The PDK used here is ASAP7 with modified .lib files: the timing, capacitance and power values were changed, while the .lef, .gds and wire RC files are unchanged. All results below are for the modified .lib, and differ from what the original PDK gives.

[config.mk]
export PLATFORM = asap7
export DESIGN_NAME = safe_lock_fsm_flat
export DESIGN_NICKNAME = d
export VERILOG_FILES = /design/src/rtl/safe_pkg.sv /design/src/rtl/safe_lock_fsm_if.sv /design/src/rtl/safe_lock_fsm_ms_timer.sv /design/src/rtl/safe_lock_fsm.sv /design/src/flat_wrapper.sv
export SDC_FILE = /design/constraint.sdc
export NUM_CORES = 1
export LEC_CHECK = 0
export BUFFER_PORTS_ARGS = -buffer_cell BUFx2_ASAP7_75t_R
export CAP_MARGIN = 20
export CORE_MARGIN = 1
export CORE_UTILIZATION = 58
export CORNER = TC
export DETAILED_ROUTE_END_ITERATION = 6
export PLACE_DENSITY = 0.79
export SYNTH_ARGS = -nofsm -noshare
export SYNTH_HDL_FRONTEND = slang
export SYNTH_SLANG_ARGS = --single-unit
export TC_NLDM_LIB_FILES = /design/modified/asap7sc7p5t_AO_RVT_TT_nldm_211120.lib /design/modified/asap7sc7p5t_INVBUF_RVT_TT_nldm_220122.lib /design/modified/asap7sc7p5t_OA_RVT_TT_nldm_211120.lib /design/modified/asap7sc7p5t_SIMPLE_RVT_TT_nldm_211120.lib /design/modified/asap7sc7p5t_SEQ_RVT_TT_nldm_220123.lib
[constraint.sdc]
# times in ps, capacitances in fF
create_clock -name clk_1khz -period 650 [get_ports clk_1khz]
set_input_delay 97.5 -clock clk_1khz [delete_from_list [all_inputs] [get_ports clk_1khz]]
set_output_delay 97.5 -clock clk_1khz [all_outputs]
set_load 0.5 [all_outputs]
[src/rtl/safe_pkg.sv]
// -----------------------------------------------------------------------------
// safe_pkg
// Shared definitions for the digital safe: the 4-bit state codes that appear on
// the state bus (also decoded by the LED/piezo feedback block), the special
// keypad codes, the timer width and a digit-classification helper.
// No ports.
// -----------------------------------------------------------------------------
package safe_pkg;

  typedef enum logic [3:0] {
    ST_IDLE      = 4'b0000,
    ST_ENTRY     = 4'b0001,
    ST_CHECK     = 4'b0010,
    ST_SET_ENTRY = 4'b0100,
    ST_SUCCESS   = 4'b0111,
    ST_FAIL      = 4'b1000,
    ST_LOCKOUT   = 4'b1001,
    ST_EMERGENCY = 4'b1010
  } state_e;

  localparam logic [3:0] KEY_CLEAR = 4'hA;  // '*'
  localparam logic [3:0] KEY_ENTER = 4'hB;  // '#'

  localparam int TIMER_W = 14;

  function automatic logic is_digit(input logic [3:0] code);
    return code <= 4'd9;
  endfunction

endpackage

[src/rtl/safe_lock_fsm_if.sv]
// -----------------------------------------------------------------------------
// safe_lock_fsm_if
// Keypad/emergency inputs and status outputs of the safe controller.
//   key_valid     : one-cycle pulse, key_code valid
//   key_code      : 0-9 digit, A '*', B '#', others ignored
//   emergency_req : level, emergency override
//   state         : registered state code
//   unlock        : solenoid drive
//   digit_count   : digits buffered
//   fail_count    : consecutive failures
// master = keypad / system side, slave = safe_lock_fsm.
// -----------------------------------------------------------------------------
interface safe_lock_fsm_if;
  logic       key_valid;
  logic [3:0] key_code;
  logic       emergency_req;
  logic [3:0] state;
  logic       unlock;
  logic [3:0] digit_count;
  logic [2:0] fail_count;

  modport master (
    output key_valid, key_code, emergency_req,
    input  state, unlock, digit_count, fail_count
  );

  modport slave (
    input  key_valid, key_code, emergency_req,
    output state, unlock, digit_count, fail_count
  );
endinterface

[src/rtl/safe_lock_fsm_ms_timer.sv]
// -----------------------------------------------------------------------------
// ms_timer
// Loadable down-counter on the 1 kHz tick. Counts down to zero and stops there;
// expired is high while the count is zero.
//   clk_1khz, rst : clock, async active-high reset
//   load, load_val: reload the counter (wins over counting)
//   expired       : count == 0
// -----------------------------------------------------------------------------
module ms_timer
  import safe_pkg::*;
(
  input  logic               clk_1khz,
  input  logic               rst,
  input  logic               load,
  input  logic [TIMER_W-1:0] load_val,
  output logic               expired
);

  logic [TIMER_W-1:0] count_q, count_d;

  always_comb begin
    count_d = count_q;
    if (load) begin
      count_d = load_val;
    end else if (count_q != '0) begin
      count_d = count_q - 1'b1;
    end
  end

  always_ff @(posedge clk_1khz or posedge rst) begin
    if (rst) count_q <= '0;
    else     count_q <= count_d;
  end

  assign expired = (count_q == '0);

endmodule

[src/rtl/safe_lock_fsm.sv]
// -----------------------------------------------------------------------------
// safe_lock_fsm
// Master control FSM of the digital safe: buffers keypad digits, checks the
// entered code, times SUCCESS/FAIL/LOCKOUT holds and the entry idle timeout,
// and handles the emergency override. All outputs are registered.
//   clk_1khz : 1 kHz system clock
//   rst      : asynchronous active-high reset
//   bus      : safe_lock_fsm_if.slave (keys, emergency, state/unlock/counts)
// Build option: define SAFE_PW_CHANGE_EN to allow changing the code from
// SUCCESS via '*' (SET_ENTRY). Without it the code is fixed at DEFAULT_PW.
// -----------------------------------------------------------------------------
module safe_lock_fsm
  import safe_pkg::*;
#(
  parameter int          PW_LEN           = 4,
  parameter logic [31:0] DEFAULT_PW       = 32'h1234,
  parameter int          MAX_FAIL         = 3,
  parameter int          SUCCESS_MS       = 3000,
  parameter int          FAIL_MS          = 1000,
  parameter int          LOCKOUT_MS       = 10000,
  parameter int          ENTRY_TIMEOUT_MS = 5000
) (
  input logic           clk_1khz,
  input logic           rst,
  safe_lock_fsm_if.slave bus
);

  localparam int               BUF_W    = PW_LEN * 4;
  localparam logic [BUF_W-1:0] RESET_PW = DEFAULT_PW[BUF_W-1:0];

  // The timer is loaded on the entry edge, so a hold of N cycles loads N-1.
  localparam logic [TIMER_W-1:0] LD_SUCCESS = TIMER_W'(SUCCESS_MS - 1);
  localparam logic [TIMER_W-1:0] LD_FAIL    = TIMER_W'(FAIL_MS - 1);
  localparam logic [TIMER_W-1:0] LD_LOCKOUT = TIMER_W'(LOCKOUT_MS - 1);
  localparam logic [TIMER_W-1:0] LD_ENTRY   = TIMER_W'(ENTRY_TIMEOUT_MS - 1);

  state_e           state_q, state_d;
  logic             unlock_q, unlock_d;
  logic [3:0]       digit_count_q, digit_count_d;
  logic [2:0]       fail_count_q, fail_count_d;
  logic [BUF_W-1:0] digits_q, digits_d;
  logic [BUF_W-1:0] pw_code;

  logic               tmr_load;
  logic [TIMER_W-1:0] tmr_val;
  logic               tmr_expired;

  logic       key_digit, key_clear, key_enter, pw_change_req;
  logic [2:0] fail_inc;
  logic       pw_match;

`ifdef SAFE_PW_CHANGE_EN
  logic [BUF_W-1:0] pw_q, pw_d;
  assign pw_code       = pw_q;
  assign pw_change_req = key_clear;
`else
  assign pw_code       = RESET_PW;
  assign pw_change_req = 1'b0;
`endif

  ms_timer u_timer (
    .clk_1khz (clk_1khz),
    .rst      (rst),
    .load     (tmr_load),
    .load_val (tmr_val),
    .expired  (tmr_expired)
  );

  assign key_digit = bus.key_valid && is_digit(bus.key_code);
  assign key_clear = bus.key_valid && (bus.key_code == KEY_CLEAR);
  assign key_enter = bus.key_valid && (bus.key_code == KEY_ENTER);

  // Saturating increment: a count already at or above MAX_FAIL (left over
  // from a lockout interrupted by EMERGENCY) locks out again on the next miss.
  assign fail_inc = (fail_count_q == 3'd7) ? 3'd7 : fail_count_q + 3'd1;
  assign pw_match = (digit_count_q == 4'(PW_LEN)) && (digits_q == pw_code);

  always_comb begin
    // NOTE: every signal gets a default here so no path leaves one unassigned,
    // which would otherwise infer a latch.
    state_d       = state_q;
    digits_d      = digits_q;
    digit_count_d = digit_count_q;
    fail_count_d  = fail_count_q;
    tmr_load      = 1'b0;
    tmr_val       = LD_ENTRY;
`ifdef SAFE_PW_CHANGE_EN
    pw_d          = pw_q;
`endif

    if (bus.emergency_req) begin
      // Overrides everything; a same-cycle key is dropped, timers abandoned.
      state_d = ST_EMERGENCY;
    end else begin
      case (state_q)
        ST_IDLE: begin
          if (key_digit) begin
            state_d       = ST_ENTRY;
            digits_d      = BUF_W'(bus.key_code);
            digit_count_d = 4'd1;
            tmr_load      = 1'b1;
          end
        end

        ST_ENTRY, ST_SET_ENTRY: begin
          // A key is checked before expiry, so a key on the expiry cycle wins.
          if (key_digit) begin
            if (digit_count_q < 4'(PW_LEN)) begin
              digits_d      = (digits_q << 4) | BUF_W'(bus.key_code);
              digit_count_d = digit_count_q + 4'd1;
            end
            tmr_load = 1'b1;
          end else if (key_clear) begin
            state_d       = ST_IDLE;
            digits_d      = '0;
            digit_count_d = '0;
          end else if (key_enter) begin
            if (state_q == ST_ENTRY) begin
              state_d = ST_CHECK;
            end else begin
`ifdef SAFE_PW_CHANGE_EN
              if (digit_count_q == 4'(PW_LEN)) pw_d = digits_q;
`endif
              state_d       = ST_IDLE;
              digits_d      = '0;
              digit_count_d = '0;
            end
          end else if (tmr_expired) begin
            state_d       = ST_IDLE;
            digits_d      = '0;
            digit_count_d = '0;
          end
        end

        ST_CHECK: begin
          digits_d      = '0;
          digit_count_d = '0;
          tmr_load      = 1'b1;
          if (pw_match) begin
            state_d      = ST_SUCCESS;
            fail_count_d = '0;
            tmr_val      = LD_SUCCESS;
          end else begin
            fail_count_d = fail_inc;
            if (fail_inc >= 3'(MAX_FAIL)) begin
              state_d = ST_LOCKOUT;
              tmr_val = LD_LOCKOUT;
            end else begin
              state_d = ST_FAIL;
              tmr_val = LD_FAIL;
            end
          end
        end

        ST_SUCCESS: begin
          if (pw_change_req) begin
            state_d  = ST_SET_ENTRY;
            tmr_load = 1'b1;
          end else if (tmr_expired) begin
            state_d = ST_IDLE;
          end
        end

        ST_FAIL: begin
          if (tmr_expired) state_d = ST_IDLE;
        end

        ST_LOCKOUT: begin
          if (tmr_expired) begin
            state_d      = ST_IDLE;
            fail_count_d = '0;
          end
        end

        ST_EMERGENCY: begin
          // Release: failure count is kept so lockout cannot be bypassed.
          state_d       = ST_IDLE;
          digits_d      = '0;
          digit_count_d = '0;
        end

        default: state_d = ST_IDLE;
      endcase
    end

    unlock_d = (state_d == ST_SUCCESS);
  end

  // NOTE: sequential state uses non-blocking assignments so every flop samples
  // the pre-edge values regardless of statement order.
  always_ff @(posedge clk_1khz or posedge rst) begin
    if (rst) begin
      state_q       <= ST_IDLE;
      unlock_q      <= 1'b0;
      digit_count_q <= '0;
      fail_count_q  <= '0;
      digits_q      <= '0;
`ifdef SAFE_PW_CHANGE_EN
      pw_q          <= RESET_PW;
`endif
    end else begin
      state_q       <= state_d;
      unlock_q      <= unlock_d;
      digit_count_q <= digit_count_d;
      fail_count_q  <= fail_count_d;
      digits_q      <= digits_d;
`ifdef SAFE_PW_CHANGE_EN
      pw_q          <= pw_d;
`endif
    end
  end

  assign bus.state       = state_q;
  assign bus.unlock      = unlock_q;
  assign bus.digit_count = digit_count_q;
  assign bus.fail_count  = fail_count_q;

endmodule

[src/flat_wrapper.sv]
// flat-port wrapper written by rule: the top's interface ports become plain ports
module safe_lock_fsm_flat import safe_pkg::*;
#(
  parameter int          PW_LEN           = 4,
  parameter logic [31:0] DEFAULT_PW       = 32'h1234,
  parameter int          MAX_FAIL         = 3,
  parameter int          SUCCESS_MS       = 3000,
  parameter int          FAIL_MS          = 1000,
  parameter int          LOCKOUT_MS       = 10000,
  parameter int          ENTRY_TIMEOUT_MS = 5000
)
  (clk_1khz, rst, bus_key_valid, bus_key_code, bus_emergency_req, bus_state, bus_unlock, bus_digit_count, bus_fail_count);
  safe_lock_fsm_if bus_i ();
  input logic clk_1khz;
  input logic rst;
  input wire logic [$bits(bus_i.key_valid)-1:0] bus_key_valid;
  input wire logic [$bits(bus_i.key_code)-1:0] bus_key_code;
  input wire logic [$bits(bus_i.emergency_req)-1:0] bus_emergency_req;
  output wire logic [$bits(bus_i.state)-1:0] bus_state;
  output wire logic [$bits(bus_i.unlock)-1:0] bus_unlock;
  output wire logic [$bits(bus_i.digit_count)-1:0] bus_digit_count;
  output wire logic [$bits(bus_i.fail_count)-1:0] bus_fail_count;
  assign bus_i.key_valid = bus_key_valid;
  assign bus_i.key_code = bus_key_code;
  assign bus_i.emergency_req = bus_emergency_req;
  assign bus_state = bus_i.state;
  assign bus_unlock = bus_i.unlock;
  assign bus_digit_count = bus_i.digit_count;
  assign bus_fail_count = bus_i.fail_count;
  safe_lock_fsm #(.PW_LEN(PW_LEN), .DEFAULT_PW(DEFAULT_PW), .MAX_FAIL(MAX_FAIL), .SUCCESS_MS(SUCCESS_MS), .FAIL_MS(FAIL_MS), .LOCKOUT_MS(LOCKOUT_MS), .ENTRY_TIMEOUT_MS(ENTRY_TIMEOUT_MS)) u_core (.clk_1khz(clk_1khz), .rst(rst), .bus(bus_i));
endmodule
[asap7_excerpts/config.mk]
# Some lines of asap7/config.mk
# The design's config.mk overrides what is set with ?=.
export DONT_USE_CELLS          = *x1p*_ASAP7* *xp*_ASAP7*
export DONT_USE_CELLS          += SDF* ICG*
export MIN_ROUTING_LAYER       ?= M2
export MIN_CLK_ROUTING_LAYER   ?= M4
export MAX_ROUTING_LAYER       ?= M7
[asap7_excerpts/tech.lef]
# Some lines of asap7/lef/asap7_tech_1x_201209.lef
LAYER M1
  TYPE ROUTING ;
  DIRECTION VERTICAL ;
  PITCH 0.036 ;
  WIDTH 0.018 ;
END M1
LAYER M2
  TYPE ROUTING ;
  DIRECTION HORIZONTAL ;
  WIDTH 0.018 ;
  PITCH 0.045 0.036 ;
END M2
LAYER M3
  TYPE ROUTING ;
  DIRECTION VERTICAL ;
  PITCH 0.036 ;
  WIDTH 0.018 ;
END M3
LAYER M4
  TYPE ROUTING ;
  DIRECTION HORIZONTAL ;
  PITCH 0.048 ;
  WIDTH 0.024 ;
END M4
LAYER M5
  TYPE ROUTING ;
  DIRECTION VERTICAL ;
  PITCH 0.048 ;
  WIDTH 0.024 ;
END M5
LAYER M6
  TYPE ROUTING ;
  DIRECTION HORIZONTAL ;
  PITCH 0.064 ;
  WIDTH 0.032 ;
END M6
LAYER M7
  TYPE ROUTING ;
  DIRECTION VERTICAL ;
  PITCH 0.064 ;
  WIDTH 0.032 ;
  TYPE ROUTING ;
  DIRECTION VERTICAL ;
END M7
# Some lines of asap7/lef/asap7sc7p5t_28_R_1x_220121a.lef
SITE asap7sc7p5t
  CLASS CORE ;
  SIZE 0.054 BY 0.270 ;
END asap7sc7p5t
[asap7_excerpts/setRC.tcl]
# Some lines of asap7/setRC.tcl
# Resistance in kohm and capacitance in fF, per um of wire. Final timing uses extracted values instead.
set_layer_rc -layer M2 -resistance 4.62311E-02 -capacitance 1.84542E-01
set_layer_rc -layer M3 -resistance 3.63251E-02 -capacitance 1.53955E-01
set_layer_rc -layer M4 -resistance 2.03083E-02 -capacitance 1.89434E-01
set_layer_rc -layer M5 -resistance 1.93005E-02 -capacitance 1.71593E-01
set_layer_rc -layer M6 -resistance 1.18619E-02 -capacitance 1.76146E-01
set_layer_rc -layer M7 -resistance 1.25311E-02 -capacitance 1.47030E-01
set_wire_rc -signal -resistance 3.23151E-02 -capacitance 1.73323E-01
set_wire_rc -clock -resistance 5.13971E-02 -capacitance 1.44549E-01
[asap7_excerpts/modified/cells.lib]
/* modified .lib: these are not the original PDK's values */
/* An excerpt, not the whole library; the values are the modified ones that the flow read. It holds,
   for a selection of cell families, the type with the most total area after synthesis of run 1.
   Some cells of the worst setup path after synthesis of run 1 are included. Delay tables are given
   for some arcs of that path, cut to the rows and columns near its slews and loads. Further tables
   are examples, with their first few index points only. Units and nominal conditions, the same in
   each file, are given once. Everything else is left out. */
/* /design/modified/asap7sc7p5t_AO_RVT_TT_nldm_211120.lib (modified) */
library (asap7sc7p5t_AO_RVT_TT_nldm_211120) {
  delay_model : table_lookup;
  capacitive_load_unit (1,ff);
  leakage_power_unit : "1pW";
  time_unit : "1ps";
  voltage_unit : "1V";
  nom_voltage : 0.7;
  lu_table_template (delay_template_7x7_x1) {
    variable_1 : input_net_transition;
    variable_2 : total_output_net_capacitance;
  }
  cell (AOI21x1_ASAP7_75t_R) {
    area : 0.11664;
    leakage_power () {
      value : 194.247;
    }
    pin (Y) {
      direction : output;
      function : "(!A1 * !B) + (!A2 * !B)";
      timing () {
        related_pin : "A2";
        timing_sense : negative_unate;
        timing_type : combinational;
        cell_rise (delay_template_7x7_x1) {
          index_1 ("20, 40");
          index_2 ("0.36, 0.72, 1.44");
          values ( \
            "19.3271, 21.8803, 26.613", \
            "24.2952, 27.3984, 33.102" \
          );
        }
      }
    }
    pin (A1) {
      direction : input;
      capacitance : 1.5019;
    }
    pin (A2) {
      direction : input;
      capacitance : 1.30044;
    }
    pin (B) {
      direction : input;
      capacitance : 1.5314;
    }
  }
}
/* /design/modified/asap7sc7p5t_INVBUF_RVT_TT_nldm_220122.lib (modified) */
library (asap7sc7p5t_INVBUF_RVT_TT_nldm_211120) {
  lu_table_template (delay_template_7x7_x1) {
    variable_1 : input_net_transition;
    variable_2 : total_output_net_capacitance;
  }
  cell (BUFx4f_ASAP7_75t_R) {
    area : 0.11664;
    leakage_power () {
      value : 242.838;
    }
    pin (Y) {
      direction : output;
      function : "A";
    }
    pin (A) {
      direction : input;
      capacitance : 1.07448;
    }
  }
  cell (BUFx6f_ASAP7_75t_R) {
    area : 0.1458;
    pin (Y) {
      direction : output;
      function : "A";
      timing () {
        related_pin : "A";
        timing_sense : positive_unate;
        timing_type : combinational;
        cell_fall (delay_template_7x7_x1) {
          index_1 ("10, 20, 40, 80");
          index_2 ("5.76, 11.52");
          values ( \
            "31.6986, 37.6887", \
            "37.3315, 43.3223", \
            "47.0677, 53.2666", \
            "60.6001, 67.0578" \
          );
        }
      }
    }
    pin (A) {
      direction : input;
      capacitance : 1.28707;
    }
  }
  cell (INVx1_ASAP7_75t_R) {
    area : 0.04374;
    leakage_power () {
      value : 80.8309;
    }
    pin (Y) {
      direction : output;
      function : "!A";
      timing () {
        related_pin : "A";
        timing_sense : negative_unate;
        timing_type : combinational;
        cell_rise (delay_template_7x7_x1) {
          index_1 ("5, 10");
          index_2 ("0.72, 1.44, 2.88");
          values ( \
            "8.28858, 11.8095, 18.6906", \
            "10.4392, 13.9391, 20.7755" \
          );
        }
      }
    }
    pin (A) {
      direction : input;
      capacitance : 0.917493;
    }
  }
}
/* /design/modified/asap7sc7p5t_OA_RVT_TT_nldm_211120.lib (modified) */
library (asap7sc7p5t_OA_RVT_TT_nldm_211120) {
  lu_table_template (delay_template_7x7_x1) {
    variable_1 : input_net_transition;
    variable_2 : total_output_net_capacitance;
  }
  power_lut_template (power_template_7x7_x1) {
    variable_1 : input_transition_time;
    variable_2 : total_output_net_capacitance;
  }
  cell (OA21x2_ASAP7_75t_R) {
    area : 0.10206;
    leakage_power () {
      value : 293.406;
    }
    pin (Y) {
      direction : output;
      function : "(A1 * B) + (A2 * B)";
      timing () {
        related_pin : "A1";
        timing_sense : positive_unate;
        timing_type : combinational;
        cell_rise (delay_template_7x7_x1) {
          index_1 ("5, 10");
          index_2 ("1.44, 2.88");
          values ( \
            "33.0248, 38.7989", \
            "35.406, 41.1762" \
          );
        }
      }
      internal_power () {
        related_pin : "B";
        when : "(!A1 * A2)";
        rise_power (power_template_7x7_x1) {
          index_1 ("5, 10");
          index_2 ("1.44, 2.88, 5.76");
          values ( \
            "0.193944, 0.203316, 0.212825", \
            "0.189809, 0.198899, 0.208651" \
          );
        }
      }
    }
    pin (A1) {
      direction : input;
      capacitance : 0.621246;
    }
    pin (A2) {
      direction : input;
      capacitance : 0.655078;
    }
    pin (B) {
      direction : input;
      capacitance : 0.641372;
    }
  }
}
/* /design/modified/asap7sc7p5t_SIMPLE_RVT_TT_nldm_211120.lib (modified) */
library (asap7sc7p5t_SIMPLE_RVT_TT_nldm_211120) {
  lu_table_template (delay_template_7x7_x1) {
    variable_1 : input_net_transition;
    variable_2 : total_output_net_capacitance;
  }
  power_lut_template (power_template_7x7_x1) {
    variable_1 : input_transition_time;
    variable_2 : total_output_net_capacitance;
  }
  cell (AND3x1_ASAP7_75t_R) {
    area : 0.08748;
    leakage_power () {
      value : 82.6232;
    }
    pin (Y) {
      direction : output;
      function : "(A * B * C)";
      internal_power () {
        related_pin : "C";
        rise_power (power_template_7x7_x1) {
          index_1 ("5, 10, 20");
          index_2 ("0.72, 1.44");
          values ( \
            "0.17307, 0.180619", \
            "0.167378, 0.174582", \
            "0.158988, 0.165524" \
          );
        }
      }
    }
    pin (A) {
      direction : input;
      capacitance : 0.813862;
    }
    pin (B) {
      direction : input;
      capacitance : 0.763161;
    }
    pin (C) {
      direction : input;
      capacitance : 0.76216;
    }
  }
  cell (AND5x2_ASAP7_75t_R) {
    area : 0.2916;
    pin (Y) {
      direction : output;
      function : "(A * B * C * D * E)";
      timing () {
        related_pin : "C";
        timing_sense : positive_unate;
        timing_type : combinational;
        cell_rise (delay_template_7x7_x1) {
          index_1 ("20, 40, 80");
          index_2 ("5.76, 11.52, 23.04");
          values ( \
            "66.0474, 82.98, 113.632", \
            "70.9846, 87.9157, 118.575", \
            "78.8474, 96.156, 127.05" \
          );
        }
      }
    }
    pin (A) {
      direction : input;
      capacitance : 1.37643;
    }
    pin (B) {
      direction : input;
      capacitance : 1.30958;
    }
    pin (C) {
      direction : input;
      capacitance : 1.34939;
    }
    pin (D) {
      direction : input;
      capacitance : 1.30771;
    }
    pin (E) {
      direction : input;
      capacitance : 1.29021;
    }
  }
  cell (MAJx2_ASAP7_75t_R) {
    area : 0.13122;
    leakage_power () {
      value : 312.659;
    }
    pin (Y) {
      direction : output;
      function : "(A * B) + (A * C) + (B * C)";
      timing () {
        related_pin : "A";
        timing_sense : positive_unate;
        timing_type : combinational;
        cell_rise (delay_template_7x7_x1) {
          index_1 ("5, 10");
          index_2 ("1.44, 2.88");
          values ( \
            "32.9278, 38.7708", \
            "35.1693, 41.0006" \
          );
        }
      }
    }
    pin (A) {
      direction : input;
      capacitance : 0.615547;
    }
    pin (B) {
      direction : input;
      capacitance : 1.16154;
    }
    pin (C) {
      direction : input;
      capacitance : 0.98778;
    }
  }
  cell (NAND2x1_ASAP7_75t_R) {
    area : 0.08748;
    leakage_power () {
      value : 77.5502;
    }
    pin (Y) {
      direction : output;
      function : "(!A) + (!B)";
      timing () {
        related_pin : "A";
        timing_sense : negative_unate;
        timing_type : combinational;
        cell_rise (delay_template_7x7_x1) {
          index_1 ("5, 10");
          index_2 ("0.72, 1.44");
          values ( \
            "10.5846, 13.6081", \
            "12.3343, 15.4571" \
          );
        }
      }
    }
    pin (A) {
      direction : input;
      capacitance : 1.22783;
    }
    pin (B) {
      direction : input;
      capacitance : 1.22801;
    }
  }
  cell (NOR2x1_ASAP7_75t_R) {
    area : 0.08748;
    leakage_power () {
      value : 74.6771;
    }
    pin (Y) {
      direction : output;
      function : "(!A * !B)";
    }
    pin (A) {
      direction : input;
      capacitance : 1.22166;
    }
    pin (B) {
      direction : input;
      capacitance : 1.24096;
    }
  }
  cell (NOR2x2_ASAP7_75t_R) {
    area : 0.1458;
    pin (Y) {
      direction : output;
      function : "(!A * !B)";
      timing () {
        related_pin : "B";
        timing_sense : negative_unate;
        timing_type : combinational;
        cell_fall (delay_template_7x7_x1) {
          index_1 ("40, 80");
          index_2 ("1.44, 2.88, 5.76");
          values ( \
            "22.5104, 28.8226, 38.4605", \
            "29.7201, 38.1707, 51.5143" \
          );
        }
      }
    }
    pin (A) {
      direction : input;
      capacitance : 2.35556;
    }
    pin (B) {
      direction : input;
      capacitance : 2.50201;
    }
  }
  cell (OR3x1_ASAP7_75t_R) {
    area : 0.08748;
    leakage_power () {
      value : 77.0535;
    }
    pin (Y) {
      direction : output;
      function : "(A) + (B) + (C)";
      timing () {
        related_pin : "C";
        timing_sense : positive_unate;
        timing_type : combinational;
        cell_fall (delay_template_7x7_x1) {
          index_1 ("20, 40, 80");
          index_2 ("0.72, 1.44, 2.88, 5.76");
          values ( \
            "50.1716, 55.9544, 65.4946, 82.0712", \
            "56.1091, 61.9489, 71.5552, 88.085", \
            "64.6109, 70.6988, 80.6386, 97.4557" \
          );
        }
      }
    }
    pin (A) {
      direction : input;
      capacitance : 0.733471;
    }
    pin (B) {
      direction : input;
      capacitance : 0.685797;
    }
    pin (C) {
      direction : input;
      capacitance : 0.686152;
    }
  }
  cell (TIEHIx1_ASAP7_75t_R) {
    area : 0.04374;
    leakage_power () {
      value : 0.710235;
    }
    pin (H) {
      direction : output;
      function : "1";
    }
  }
  cell (XNOR2x2_ASAP7_75t_R) {
    area : 0.16038;
    leakage_power () {
      value : 182.133;
    }
    pin (Y) {
      direction : output;
      function : "(A * B) + (!A * !B)";
      timing () {
        related_pin : "A";
        timing_sense : positive_unate;
        timing_type : combinational;
        when : "B";
        cell_rise (delay_template_7x7_x1) {
          index_1 ("5, 10");
          index_2 ("1.44, 2.88, 5.76");
          values ( \
            "18.769, 21.9366, 27.3763", \
            "19.7586, 22.9258, 28.3665" \
          );
        }
      }
    }
    pin (A) {
      direction : input;
      capacitance : 1.35199;
    }
    pin (B) {
      direction : input;
      capacitance : 1.30708;
    }
  }
}
/* /design/modified/asap7sc7p5t_SEQ_RVT_TT_nldm_220123.lib (modified) */
library (asap7sc7p5t_SEQ_RVT_TT_nldm_220123) {
  lu_table_template (delay_template_7x7) {
    variable_1 : input_net_transition;
    variable_2 : total_output_net_capacitance;
  }
  power_lut_template (passive_power_template_7x1) {
    variable_1 : input_transition_time;
  }
  cell (DFFASRHQNx1_ASAP7_75t_R) {
    area : 0.37908;
    leakage_power () {
      value : 352.037;
    }
    pin (QN) {
      direction : output;
      function : "IQN";
      timing () {
        related_pin : "CLK";
        timing_sense : non_unate;
        timing_type : rising_edge;
        cell_rise (delay_template_7x7) {
          index_1 ("5, 10");
          index_2 ("1.44, 2.88, 5.76");
          values ( \
            "77.9322, 89.7022, 109.17", \
            "80.3099, 92.088, 111.557" \
          );
        }
      }
    }
    pin (CLK) {
      direction : input;
      capacitance : 0.615656;
      internal_power () {
        when : "(!D * !RESETN * !SETN * !QN)";
        rise_power (passive_power_template_7x1) {
          index_1 ("5, 10");
          values ( \
            "0.413872, 0.409367" \
          );
        }
      }
    }
    pin (D) {
      direction : input;
      capacitance : 0.747033;
    }
    pin (RESETN) {
      direction : input;
      capacitance : 0.983921;
    }
    pin (SETN) {
      direction : input;
      capacitance : 1.43567;
    }
    ff (IQN,IQNN) {
      clear : "!SETN";
      clocked_on : "CLK";
      next_state : "!D";
      preset : "!RESETN";
    }
  }
}
The following results are with the modified .lib, not the original.
### Yosys cells after proc, flatten, opt, wreduce, memory -nomap -nowiden

Index checks and enable logic that the tools add are counted.

| operators by class | value |
|---|---|
| add/subtract/negate cells | 3 |
| magnitude comparators | 3 |
| equal/unequal tests | 18 |
| muxes and demuxes | 39 |
| bitwise gates (word level) | 2 |
| reduce and logical (&&, ||, !) cells | 16 |

Operator list:

| operator | number |
|---|---|
| $mux 16 | 7 |
| $mux 14 | 6 |
| $mux 4 | 14 |
| $pmux 16 s3 | 1 |
| $eq 4x4->1 const B | 5 |
| $eq 16x13->1 const B | 1 |
| $eq 4x3->1 const B | 4 |
| $or 16x4->16 | 1 |
| $pmux 4 s4 | 1 |
| $logic_not 14->1 | 1 |
| $reduce_bool 14->1 | 1 |
| $sub 14x1->14 const B | 1 |
| $pmux 4 s3 | 1 |
| $mux 3 | 3 |
| $pmux 3 s2 | 1 |
| $reduce_and 6->1 | 1 |
| $reduce_or 3->1 | 2 |
| $ne 5x1->1 const B | 1 |
| $ne 5x3->1 const B | 1 |
| $add 4x1->4 const B | 1 |
| $eq 4x1->1 const B | 1 |
| $eq 4x2->1 const B | 1 |
| $le 4x4->1 const B | 1 |
| $logic_and 1x1->1 | 4 |
| 15 further kinds | 20 |

| storage, ports and cells | value |
|---|---|
| register bits | 42 |
| input port bits | 8 |
| word-level logic and storage cells | 87 |

### Depth between registers and ports, before layout

Gate-level depths: netlist of run 1.

| logic depth | value |
|---|---|
| depth after elaboration | 8 |
| gate-level depth with buffers | 8 |
| depth with buffers taken out | 6 |

### Modules after synthesis

From an unflattened synthesis of run 1, not the netlist that was laid out.

| unflattened totals | value |
|---|---|
| cells, all modules | 259 |
| area, all modules | 36.800 um^2 |

By module, submodules not included:

| module | times used | cells an instance | area each (um^2) | sequential area each (um^2) |
|---|---|---|---|---|
| safe_lock_fsm | 1 | 176 | 23.940 | 10.614 |
| ms_timer | 1 | 83 | 12.860 | 5.307 |

### Worst setup path before layout of run 1

Ideal clock, no wire load.

| path | value |
|---|---|
| path kind | register to register |
| from | register u_core.u_timer.count_q[1] |
| to | register u_core.digits_q[13] |
| setup time | 35.2 ps |
| data arrival time | 466.5 ps |
| slack | 148.3 ps |
| stages on the path, launching flop included | 8 |
| path buffers | 2 |
| clock period less this slack | 501.7 ps |
| cells stage by stage | DFFASRHQNx1 > AND5x2 > AND5x2 > NOR2x2 > OR3x1 > BUFx6f > BUFx12f > AOI21x1 |

| between the ends | value |
|---|---|
| word-level cells in the longest chain between the ends | 3 |

RTL lines:

| item | line | source |
|---|---|---|
| from (decl) | safe_lock_fsm_ms_timer.sv:19 | `logic [TIMER_W-1:0] count_q, count_d;` |
| from (signal assigned) | safe_lock_fsm_ms_timer.sv:32 | `else count_q <= count_d;` |
| $logic_not 14->1 | safe_lock_fsm_ms_timer.sv:35 | `assign expired = (count_q == '0);` |
| $ne 5x1->1 (no line) | -- |  |
| $reduce_and 6->1 (no line) | -- |  |
| to (signal assigned) | safe_lock_fsm.sv:206 | `digits_q <= digits_d;` |
| to (decl) | safe_lock_fsm.sv:41 | `logic [BUF_W-1:0] digits_q, digits_d;` |

Every way passes these cells.
A chain may end at the register's enable or synchronous reset.

### Final worst setup path of run 1

| path | value |
|---|---|
| from | register u_core.state_q[2], in the netlist u_core.bus.state[2] |
| to | register u_core.digits_q[11] |

| between the ends | value |
|---|---|
| word-level cells in the longest chain between the ends | 4 |
| elaborated cells on any way between the ends | 14 |
| those cells by class | eq/ne: 8; mux: 1; reduce/logical: 5 |

RTL lines:

| item | line | source |
|---|---|---|
| from (decl) | safe_lock_fsm.sv:37 | `state_e state_q, state_d;` |
| from (signal assigned) | safe_lock_fsm.sv:202 | `state_q <= state_d;` |
| $eq 4x3->1 (tied with other cells) | safe_lock_fsm.sv:95 | `case (state_q)` |
| $reduce_or 2->1 (on tied branches) | -- |  |
| $ne 5x1->1 (no line) (tied with other cells) | -- |  |
| $reduce_and 6->1 (no line) | -- |  |

Parallel ways exist; a longest one is shown, timed or not.

### Use of the excerpt's cells after synthesis of run 1

Cells by type:

| cell type | number | total area (um^2) |
|---|---|---|
| DFFASRHQNx1 | 42 | 15.921 |
| AND3x1 | 24 | 2.100 |
| OA21x2 | 19 | 1.939 |
| AOI21x1 | 16 | 1.866 |
| NAND2x1 | 16 | 1.400 |
| INVx1 | 27 | 1.181 |
| NOR2x1 | 13 | 1.137 |
| XNOR2x2 | 5 | 0.802 |
| OR3x1 | 7 | 0.612 |
| AND5x2 | 2 | 0.583 |
| BUFx4f | 5 | 0.583 |
| BUFx6f | 3 | 0.437 |
| NOR2x2 | 1 | 0.146 |
| MAJx2 | 1 | 0.131 |
| TIEHIx1 | 1 | 0.044 |
| other types (24) | 87 | 9.506 |
| all cells | 269 | 38.389 |

### Cell delays on the worst setup path before layout of run 1

Ideal clock, no wire load.

| launch | value |
|---|---|
| path kind | register to register |
| launch clock arrival | 0.0 ps |

Arcs:

| cell type | timing arc | edge in and out | slew at the input (ps) | fanout | load (fF) | cell delay (ps) |
|---|---|---|---|---|---|---|
| DFFASRHQNx1 | CLK->QN | rise->rise | 0.0 | 5 | 4.91 | 101.0 |
| AND5x2 | B->Y | rise->rise | 77.5 | 6 | 5.17 | 75.4 |
| AND5x2 | C->Y | rise->rise | 43.4 | 6 | 7.34 | 76.3 |
| NOR2x2 | B->Y | rise->fall | 55.0 | 2 | 3.62 | 35.1 |
| OR3x1 | C->Y | fall->fall | 37.3 | 2 | 2.06 | 65.2 |
| BUFx6f | A->Y | fall->fall | 35.3 | 10 | 9.74 | 49.0 |
| BUFx12f | A->Y | fall->fall | 26.1 | 10 | 12.99 | 41.9 |
| AOI21x1 | A2->Y | fall->rise | 21.5 | 1 | 0.75 | 22.5 |

| at the end point | value |
|---|---|
| data arrival time | 466.5 ps |
| data required time | 614.8 ps |
| slack | 148.3 ps |

The following results are with the modified .lib, not the original.
==> run_results.csv, run 1 <==
group,metric,value,unit
route,drc_errors,0,
clock_tree,cts_made_buffers,5,
power,vdd_ir_drop_max,1.41,mV
floorplanning,num_rows,29,
sta,finalHoldViolations,0,
synthesis,seq_area_frac_synth,41.5,%
critical_path,slowest_delay,177,ps
final_layout,fin_util,66.5,%
sta,min_period_over_period,90.7,%
route,first_iter_violations,67,
sta,setup_viol,0,
place,hpwl,483,µm
sta,fin_skew,11.2,ps
synthesis,synth-compound-area-share,21.3,%
floorplanning,coreArea,63.4,µm²
clock_tree,cts_max_level,2,
power,power_density,6780,nW/µm²
synthesis,yosys.area_share.simple,24.8,%
synthesis,synth_adder_area_share,0.342,%
clock_tree,cts_root_buf,"BUFx2",
critical_path,worst_path_most_repeated_cell,"AOI21x1",
critical_path,endpoint_kind,"flop",
critical_path,cp-start-kind,"flop",
critical_path,rr_worst_depth,6,
global_route,gr-total-overflow,0,
place,pre_cts_ws,90.5,ps
critical_path,arrival,660,ps
critical_path,worstPathMaxFanout,16,
status,status,"finished, final reports clean",
sta,fin_crit,589,ps
clock_tree,clkSlewWorstSetupHoldPaths,77,ps
clock_tree,cts_resized,0,
synthesis,synth_top_area_share,41.5,%
route,wl_m3,287,µm
critical_path,critical_path.cell_chain,"NAND3x1, AOI21x1, AO32x2, OR3x1, BUFx3, AOI21x1",
power,power.leakage,32.9,nW
synthesis,synth_comb_area_leader,"simple AND/OR/NAND/NOR gates",
synthesis,synth_top_flop_cell,"DFFASRHQNx1",
critical_path,path_class,"reg2reg",
sta,slew_headroom,39.6,%
clock_tree,cts_tree,"done",
critical_path,cp.required,720,ps
final_layout,syn_to_final_growth,9.91,%
clock_tree,insertion_delay,99,ps
synthesis,synthXorXnorAreaFrac,3.34,%
synthesis,netlist_instances,269,
global_route,grt_util_all_layers,7.86,%
clock_tree,clk_path_buf_depth,2,
sta,finalMaxSlewViolations,0,
final_layout,seq_area,15.9,µm²
critical_path,rrSetupSlack,61,ps
synthesis,synth-async-reset-ratio,100,%
synthesis,synth_area_leaders,"DFFASRHQNx1 41%, AND3x1 5.5%, OA21x2 5.1%",
floorplanning,die_h,10.1,µm
sta,final.setup.worst_slack,60.7,ps
synthesis,synth.ff_latch_count,42,
final_layout,instances_no_fill,380,
global_route,grt_pass1_vias,2276,
clock_tree,post-cts-setup-buffers,0,
critical_path,crit_path_top_delay_cell,"DFFASRHQNx1",
route,drtPass1Iterations,4,
synthesis,netlist_area,38.4,µm²
synthesis,yosys-top-cells-count,"42 x DFFASRHQNx1, 27 x INVx1, 24 x AND3x1, 21 x AO21x1, 19 x OA21x2",
synthesis,yosys.area.top_type,"DFFASRHQNx1",
sta,setup-tns-final,0,ps
final_layout,finalNetCount,329,
synthesis,synth_cell_types,39,
clock_tree,cts_hold_buf,0,
global_route,grt_pass1_wl,1030,µm
critical_path,regToRegEndpoint,"u_core.digits_q[11]$_DFFE_PP0P_",
place,placed_cells,372,
sta,rsz0062_at_grt,"false",
route,num_vias,2561,
route,wirelength_m2,254,µm
final_layout,final.fill_count,382,
sta,worst_pin_slew,193,ps
floorplanning,die_w,10.1,µm
synthesis,synthMostInstantiatedCell,"DFFASRHQNx1",
min_path,min_path_type,"in2async",
final_layout,multi_input_area,19.1,µm²
floorplanning,initial_utilization,60.5,%
route,wirelength,626,µm
synthesis,yosysWarningCount,1,
global_route,grt_max_degree,24,
floorplanning,pin_count,20,
place,place_congestion,0.538,
final_layout,diodes,0,
power,total_power,0.000286,W
route,top_layer_used,"M5",
sta,fmax,1700,MHz
run,cap_violations,0,
route,wl_m4,72,µm
place,numPortBuffers,19,
synthesis,syn_avg_cell_area,0.143,µm²
critical_path,r2r_start,"u_core.bus.state[2]$_DFF_PP0_",
floorplanning,die-area,103,µm²
route,routedWlPerCell,1.65,µm
clock_tree,clkSinkCount,42,
route,vias_per_cell,6.74,
final_layout,drive_above_1_share,25.8,%
route,ant_nets,0,
## worst max-delay path by stage
stage	from	depth (start not counted)	slack, ps	endpoint
floorplan	u_core.u_timer.count_q[1]$_DFFE_PP0P_	7	148	u_core.digits_q[13]$_DFFE_PP0P_
global placement	u_core.bus.state[2]$_DFF_PP0_	6	99	u_core.digits_q[15]$_DFFE_PP0P_
detailed placement	u_core.bus.state[2]$_DFF_PP0_	6	90	u_core.digits_q[13]$_DFFE_PP0P_
CTS	u_core.bus.state[2]$_DFF_PP0_	6	65	u_core.digits_q[13]$_DFFE_PP0P_
global route	u_core.bus.state[2]$_DFF_PP0_	6	46	u_core.digits_q[7]$_DFFE_PP0P_
finish	u_core.bus.state[2]$_DFF_PP0_	6	61	u_core.digits_q[11]$_DFFE_PP0P_
## registers in the layout (all words and copies together) (netlist names)
register	count
u_core.digits_q	16
u_core.u_timer.count_q	14
u_core.bus.digit_count	4
u_core.bus.state	4
u_core.bus.fail_count	3
u_core.bus.unlock	1
## metal layers
metal | track usage (%) | vias to the layer above
M1 | - | 991
M2 | 19.8 | 1409
M3 | 14.4 | 150
M4 | 2.55 | 11
M5 | 1.78 | 0
M6 | 0 | 0
M7 | 0 | -
## final cells by class
class                      count  area share (%)
multi-input combinational    179            45.3
sequential                    42            37.7
tie                           42            4.35
timing repair buffer          23            4.11
tap                           58            4.01
inverter                      28            2.97
clock buffer                   6            1.21
clock inverter                 2           0.346
## cells in the final DEF (no fill, tap or decap), types with 2 or more instances in the layout
cell type    instances
TIEHIx1             42
AND5x1               4
INVx2                3
XNOR2x2              5
OA211x2              2
AO32x1               3
AND4x1              11
OR3x1                7
AOI21x1             16
NOR2x1              13
BUFx2               24
BUFx3                4
INVx1               26
NAND2x1             16
DFFASRHQNx1         42
OAI21x1              4
NAND3x1              2
AO21x1              21
AND2x2              12
AO22x1               2
OR4x1                2
AND3x1              24
OA21x2              19
XOR2x2               3
AND5x2               2
## cells by family after synthesis
kind of cell | after synthesis
buffers and inverters | 47
XOR/XNOR | 8
adder cells (fa/ha/maj) | 1
AND/OR/NAND/NOR | 96
AO/OA/AOI/OAI | 74
other | 1
flip-flops | 42
## where the power goes
part           internal [W]  switching (W)   total, W
clock             0.0000143      0.0000312  0.0000456
sequential         0.000130      0.0000277   0.000157
combinational     0.0000468      0.0000363  0.0000831
total              0.000191      0.0000951   0.000286
## metrics by stage
step / cell area (µm²) / hold WS [ps]
finish: 42.2 / 15.2
global route: 42.2 / 9.42
detailed placement: 41.5 / 93.8
CTS: 42.2 / 14.7
global placement: 41.5 / 92.3
floorplan: 40.2 / 89.2
## worst max-delay path, delay by kind of cell, from the launching register on
family	cells	cell delay, ps
AOI/OAI and AO/OA	3	145
and+or+nand+nor	2	144
buffers and inverters	1	87
DFF	1	177
Power figures use the tool's default switching activity.
==> inputs of run 2 (changes only) <==
Settings changed: CORE_MARGIN 1 to 1.5.
The following results are with the modified .lib, not the original.
==> run 2 against run 1 <==
Compared with the run above:
- register-to-register slack got worse by 2 ps
- core utilization rose by 0.32 points
- combinational power is essentially flat
- die area is 21% higher
- clock skew rose by 1.1 ps
- critical path depth is the same
- hold slack lost 6.7 ps
- clock power rose by 21%
- critical path type unchanged
- largest cell class unchanged
- largest power group unchanged
==> run_results.csv, run 2 (same netlist as run 1, synthesis figures left out) <==
group,metric,value,unit
final_layout,largest_reg_flops,16,
global_route,grt_util_all_layers,6.81,%
floorplanning,coreArea,63.4,µm²
final_layout,final.fill_count,356,
clock_tree,clkSinkCount,42,
route,routedWlPerCell,1.75,µm
min_path,min_path_type,"in2async",
place,placed_cells,372,
route,wirelength,664,µm
place,place_congestion,0.534,
run,cap_violations,0,
final_layout,drive_above_1_share,25.8,%
place,hpwl,511,µm
critical_path,cp-start-kind,"flop",
final_layout,instances_no_fill,380,
critical_path,regToRegEndpoint,"u_core.digits_q[11]$_DFFE_PP0P_",
final_layout,max_flop_register,"u_core.digits_q",
floorplanning,initial_utilization,60.5,%
clock_tree,cts_tree,"done",
route,num_vias,2591,
sta,finalMaxSlewViolations,0,
floorplanning,die_w,11.1,µm
clock_tree,clk_path_buf_depth,2,
power,total_power,0.000296,W
global_route,grt_pass1_vias,2416,
place,numPortBuffers,19,
power,power.leakage,33.3,nW
clock_tree,cts_root_buf,"BUFx2",
global_route,grt_pass1_wl,1120,µm
clock_tree,insertion_delay,102,ps
place,pre_cts_ws,87.6,ps
power,comb_power_share,28.1,%
floorplanning,die-area,124,µm²
status,status,"finished, final reports clean",
final_layout,syn_to_final_growth,10.4,%
route,drc_errors,0,
route,vias_per_cell,6.82,
power,p_int,0.000198,W
power,switching_share,33.0,%
power,p_switching,0.0000977,W
sta,slew_headroom,39.5,%
critical_path,arrival,663,ps
global_route,grt_max_degree,23,
clock_tree,cts_hold_buf,0,
critical_path,r2r_start,"u_core.bus.state[2]$_DFF_PP0_",
route,first_iter_violations,100,
power,pwr-share-seq,53.2,%
sta,min_period_over_period,91.0,%
final_layout,final_cell_mix,"42 x DFFASRHQNx1, 42 x TIEHIx1, 26 x INVx1, 24 x AND3x1, 24 x BUFx2",
critical_path,cp.required,722,ps
clock_tree,post-cts-setup-buffers,0,
route,ant_nets,0,
sta,finalHoldViolations,0,
clock_tree,clkSlewWorstSetupHoldPaths,81,ps
clock_tree,cts_max_level,2,
clock_tree,cts_resized,0,
power,clock_power_share,18.7,%
power,vdd_ir_drop_max,1.32,mV
route,drtPass1Iterations,3,
power,power_density,6980,nW/µm²
sta,worst_pin_slew,194,ps
critical_path,worstPathMaxFanout,16,
sta,fmax,1690,MHz
final_layout,diodes,0,
sta,final.setup.worst_slack,58.4,ps
sta,rsz0062_at_grt,"false",
global_route,gr-total-overflow,0,
critical_path,rrSetupSlack,58,ps
floorplanning,die_h,11.1,µm
critical_path,endpoint_kind,"flop",
clock_tree,cts_made_buffers,5,
sta,setup_viol,0,
final_layout,largest_registers,"u_core.digits_q (16), u_core.u_timer.count_q (14)",
critical_path,rr_worst_depth,6,
floorplanning,num_rows,29,
critical_path,path_class,"reg2reg",
sta,fin_skew,12.2,ps
sta,setup-tns-final,0,ps
final_layout,finalNetCount,329,
sta,fin_crit,592,ps
floorplanning,pin_count,20,
## run 2: changes by cell type in the layout (fill, tap and decap cells not counted)
cell	change
INVx4	+1
BUFx16f	+1
BUFx6f	-1
INVx2	-1
## run 2: area by class of cell
cell class | instances | area (µm²) | area share, %
Multi-Input combinational cell | 179 | 19.1 | 45.0
Tap cell | 58 | 1.69 | 3.99
Inverter | 28 | 1.25 | 2.96
Tie cell | 42 | 1.84 | 4.33
Clock inverter | 2 | 0.175 | 0.413
Clock buffer | 6 | 0.685 | 1.62
Timing Repair Buffer | 23 | 1.74 | 4.09
Sequential cell | 42 | 15.9 | 37.6
## run 2: through the flow
stage	utilization, %	hold slack (ps)	cell area [µm²]
after floorplan	-	89.2	40.2
after global placement	65.5	92.3	41.5
after detailed placement	65.5	93.5	41.5
after CTS	66.9	9.10	42.4
after global routing	66.9	5.16	42.4
final	66.9	8.53	42.4
## run 2: critical path, stage by stage, from the launching register on
cell	delay (ps)
DFFASRHQNx1	179
NAND3x1	61
AOI21x1	26
AO32x2	82
OR3x1	83
BUFx3	87
AOI21x1	38
## run 2: how the worst max path moves through the flow
stage | slack, ps | to | start | depth (start not counted)
floorplan | 148 | u_core.digits_q[13]$_DFFE_PP0P_ | u_core.u_timer.count_q[1]$_DFFE_PP0P_ | 7
CTS | 63 | u_core.digits_q[14]$_DFFE_PP0P_ | u_core.bus.state[2]$_DFF_PP0_ | 6
global route | 37 | u_core.digits_q[14]$_DFFE_PP0P_ | u_core.bus.state[2]$_DFF_PP0_ | 6
finish | 58 | u_core.digits_q[11]$_DFFE_PP0P_ | u_core.bus.state[2]$_DFF_PP0_ | 6
global placement | 100 | u_core.digits_q[15]$_DFFE_PP0P_ | u_core.bus.state[2]$_DFF_PP0_ | 6
detailed placement | 88 | u_core.digits_q[14]$_DFFE_PP0P_ | u_core.bus.state[2]$_DFF_PP0_ | 6
## run 2: layer usage
metal | global-route usage [%] | wire length, µm | vias to the layer above
M4 | 2.44 | 79 | 16
M5 | 1.44 | 12 | 0
M6 | 0 | 0 | 0
M2 | 16.6 | 253 | 1432
M1 | - | - | 991
M3 | 12.7 | 319 | 152
M7 | 0 | 0 | -
## run 2: power groups by stage
stage           clock, W  sequential, W  combinational [W]
6_report       0.0000553       0.000158          0.0000831
5_1_grt        0.0000586       0.000159          0.0000867
4_1_cts        0.0000559       0.000158          0.0000832
3_5_place_dp           0       0.000161          0.0000829
3_3_place_gp           0       0.000161          0.0000820
2_1_floorplan          0       0.000153          0.0000864
==> inputs of run 3 (changes only) <==
Settings changed: CORE_ASPECT_RATIO from default to 1.4.
The following results are with the modified .lib, not the original.
==> run 3 against run 2 <==
Compared with the run above:
- die area increased by 0.55%
- non-clock buffer count shrank 1
- final area up 1.3%
- critical path depth stayed put
- critical endpoint is now u_core.digits_q[14]$_DFFE_PP0P_
==> run_results.csv, run 3 (same netlist as run 1, synthesis figures left out) <==
group,metric,value,unit
final_layout,diodes,0,
clock_tree,cts_root_buf,"BUFx2",
clock_tree,clk_path_buf_depth,2,
status,status,"finished, final reports clean",
place,place_congestion,0.533,
clock_tree,cts_max_level,2,
critical_path,r2r_start,"u_core.bus.state[2]$_DFF_PP0_",
power,vdd_ir_drop_max,1.64,mV
route,num_vias,2625,
final_layout,largest_registers,"u_core.digits_q (16), u_core.u_timer.count_q (14)",
place,placed_cells,383,
sta,fin_skew,10.7,ps
sta,setup_viol,0,
critical_path,cp-start-kind,"flop",
final_layout,final_cell_mix,"42 x DFFASRHQNx1, 42 x TIEHIx1, 26 x INVx1, 24 x AND3x1, 24 x BUFx2",
sta,fmax,1680,MHz
sta,setup-tns-final,0,ps
global_route,grt_pass1_wl,1170,µm
route,drtPass1Iterations,4,
sta,min_period_over_period,91.4,%
final_layout,finalNetCount,328,
floorplanning,initial_utilization,59.2,%
sta,fin_crit,594,ps
route,ant_nets,0,
route,vias_per_cell,6.71,
critical_path,path_class,"reg2reg",
clock_tree,insertion_delay,101,ps
critical_path,cp.required,721,ps
sta,finalMaxSlewViolations,0,
floorplanning,die-area,125,µm²
global_route,grt_util_all_layers,7.08,%
power,power_density,7210,nW/µm²
floorplanning,die_h,12.6,µm
sta,rsz0062_at_grt,"false",
critical_path,worstPathMaxFanout,17,
critical_path,endpoint_kind,"flop",
clock_tree,post-cts-setup-buffers,0,
route,drc_errors,0,
final_layout,max_flop_register,"u_core.digits_q",
clock_tree,cts_resized,0,
sta,worst_pin_slew,202,ps
floorplanning,die_w,9.88,µm
floorplanning,coreArea,64.8,µm²
sta,final.setup.worst_slack,55.9,ps
final_layout,seq_area,15.9,µm²
final_layout,largest_reg_flops,16,
sta,holdWs,4.66,ps
critical_path,rrSetupSlack,56,ps
clock_tree,cts_made_buffers,5,
final_layout,syn_to_final_growth,11.9,%
power,power.leakage,33.4,nW
floorplanning,pin_count,20,
route,wirelength,710,µm
place,pre_cts_ws,80.7,ps
final_layout,multi_input_area,19.1,µm²
final_layout,drive_above_1_share,25.5,%
sta,slew_headroom,36.9,%
global_route,grt_max_degree,26,
critical_path,arrival,665,ps
min_path,min_path_type,"in2async",
global_route,gr-total-overflow,0,
clock_tree,cts_tree,"done",
clock_tree,cts_hold_buf,0,
final_layout,final.fill_count,372,
global_route,grt_pass1_vias,2418,
run,cap_violations,0,
clock_tree,clkSinkCount,42,
critical_path,rr_worst_depth,6,
clock_tree,clkSlewWorstSetupHoldPaths,81,ps
place,numPortBuffers,19,
floorplanning,num_rows,35,
final_layout,instances_no_fill,391,
place,hpwl,525,µm
route,routedWlPerCell,1.82,µm
critical_path,regToRegEndpoint,"u_core.digits_q[14]$_DFFE_PP0P_",
sta,finalHoldViolations,0,
route,first_iter_violations,53,
==> run 3: how the worst max path moves through the flow <==
stage                                                startpoint                                     end  slack (ps)  cells after the start
after floorplan           u_core.u_timer.count_q[1]$_DFFE_PP0P_         u_core.digits_q[13]$_DFFE_PP0P_         148                      7
after global placement            u_core.bus.state[0]$_DFF_PP0_   u_core.u_timer.count_q[5]$_DFFE_PP0P_          91                      5
after detailed placement          u_core.bus.state[0]$_DFF_PP0_   u_core.u_timer.count_q[7]$_DFFE_PP0P_          81                      5
after CTS                         u_core.bus.state[0]$_DFF_PP0_  u_core.u_timer.count_q[12]$_DFFE_PP0P_          62                      6
after global routing              u_core.bus.state[0]$_DFF_PP0_  u_core.u_timer.count_q[12]$_DFFE_PP0P_          43                      6
final                             u_core.bus.state[2]$_DFF_PP0_         u_core.digits_q[14]$_DFFE_PP0P_          56                      6
==> run 3: report_power, final <==
| part | total, W | switching (W) | internal [W] |
|---|---|---|---|
| combinational | 0.0000831 | 0.0000363 | 0.0000468 |
| clock | 0.0000681 | 0.0000329 | 0.0000352 |
| sequential | 0.000158 | 0.0000286 | 0.000130 |
==> run 3: per-layer routing <==
metal | wire, µm | track usage [%]
M2 | 253 | 14.9
M3 | 395 | 15.8
M4 | 47 | 1.58
M5 | 14 | 1.69
M6 | 0 | 0
M7 | 0 | 0
==> run 3: through the flow <==
step	cell area, µm²	utilization, %	total power, W
2_1_floorplan	40.2	-	0.000239
4_1_cts	43.0	66.3	0.000310
6_report	43.0	66.3	0.000310
3_5_place_dp	41.8	64.5	0.000245
3_3_place_gp	41.8	64.5	0.000243
5_1_grt	43.0	66.3	0.000318
==> run 3: final cells by class <==
class	instances	area share [%]
Clock buffer	8	2.68
Inverter	28	2.92
Multi-Input combinational cell	179	44.5
Sequential cell	42	37.1
Tap cell	70	4.75
Tie cell	42	4.28
Timing Repair Buffer	22	3.84
==> run 3: critical path, stage by stage (launching register included) <==
cell and delay, ps:
DFFASRHQNx1 182, NAND3x1 61, AOI21x1 27, AO32x2 82, OR3x1 78, BUFx3 82
AOI21x1 39
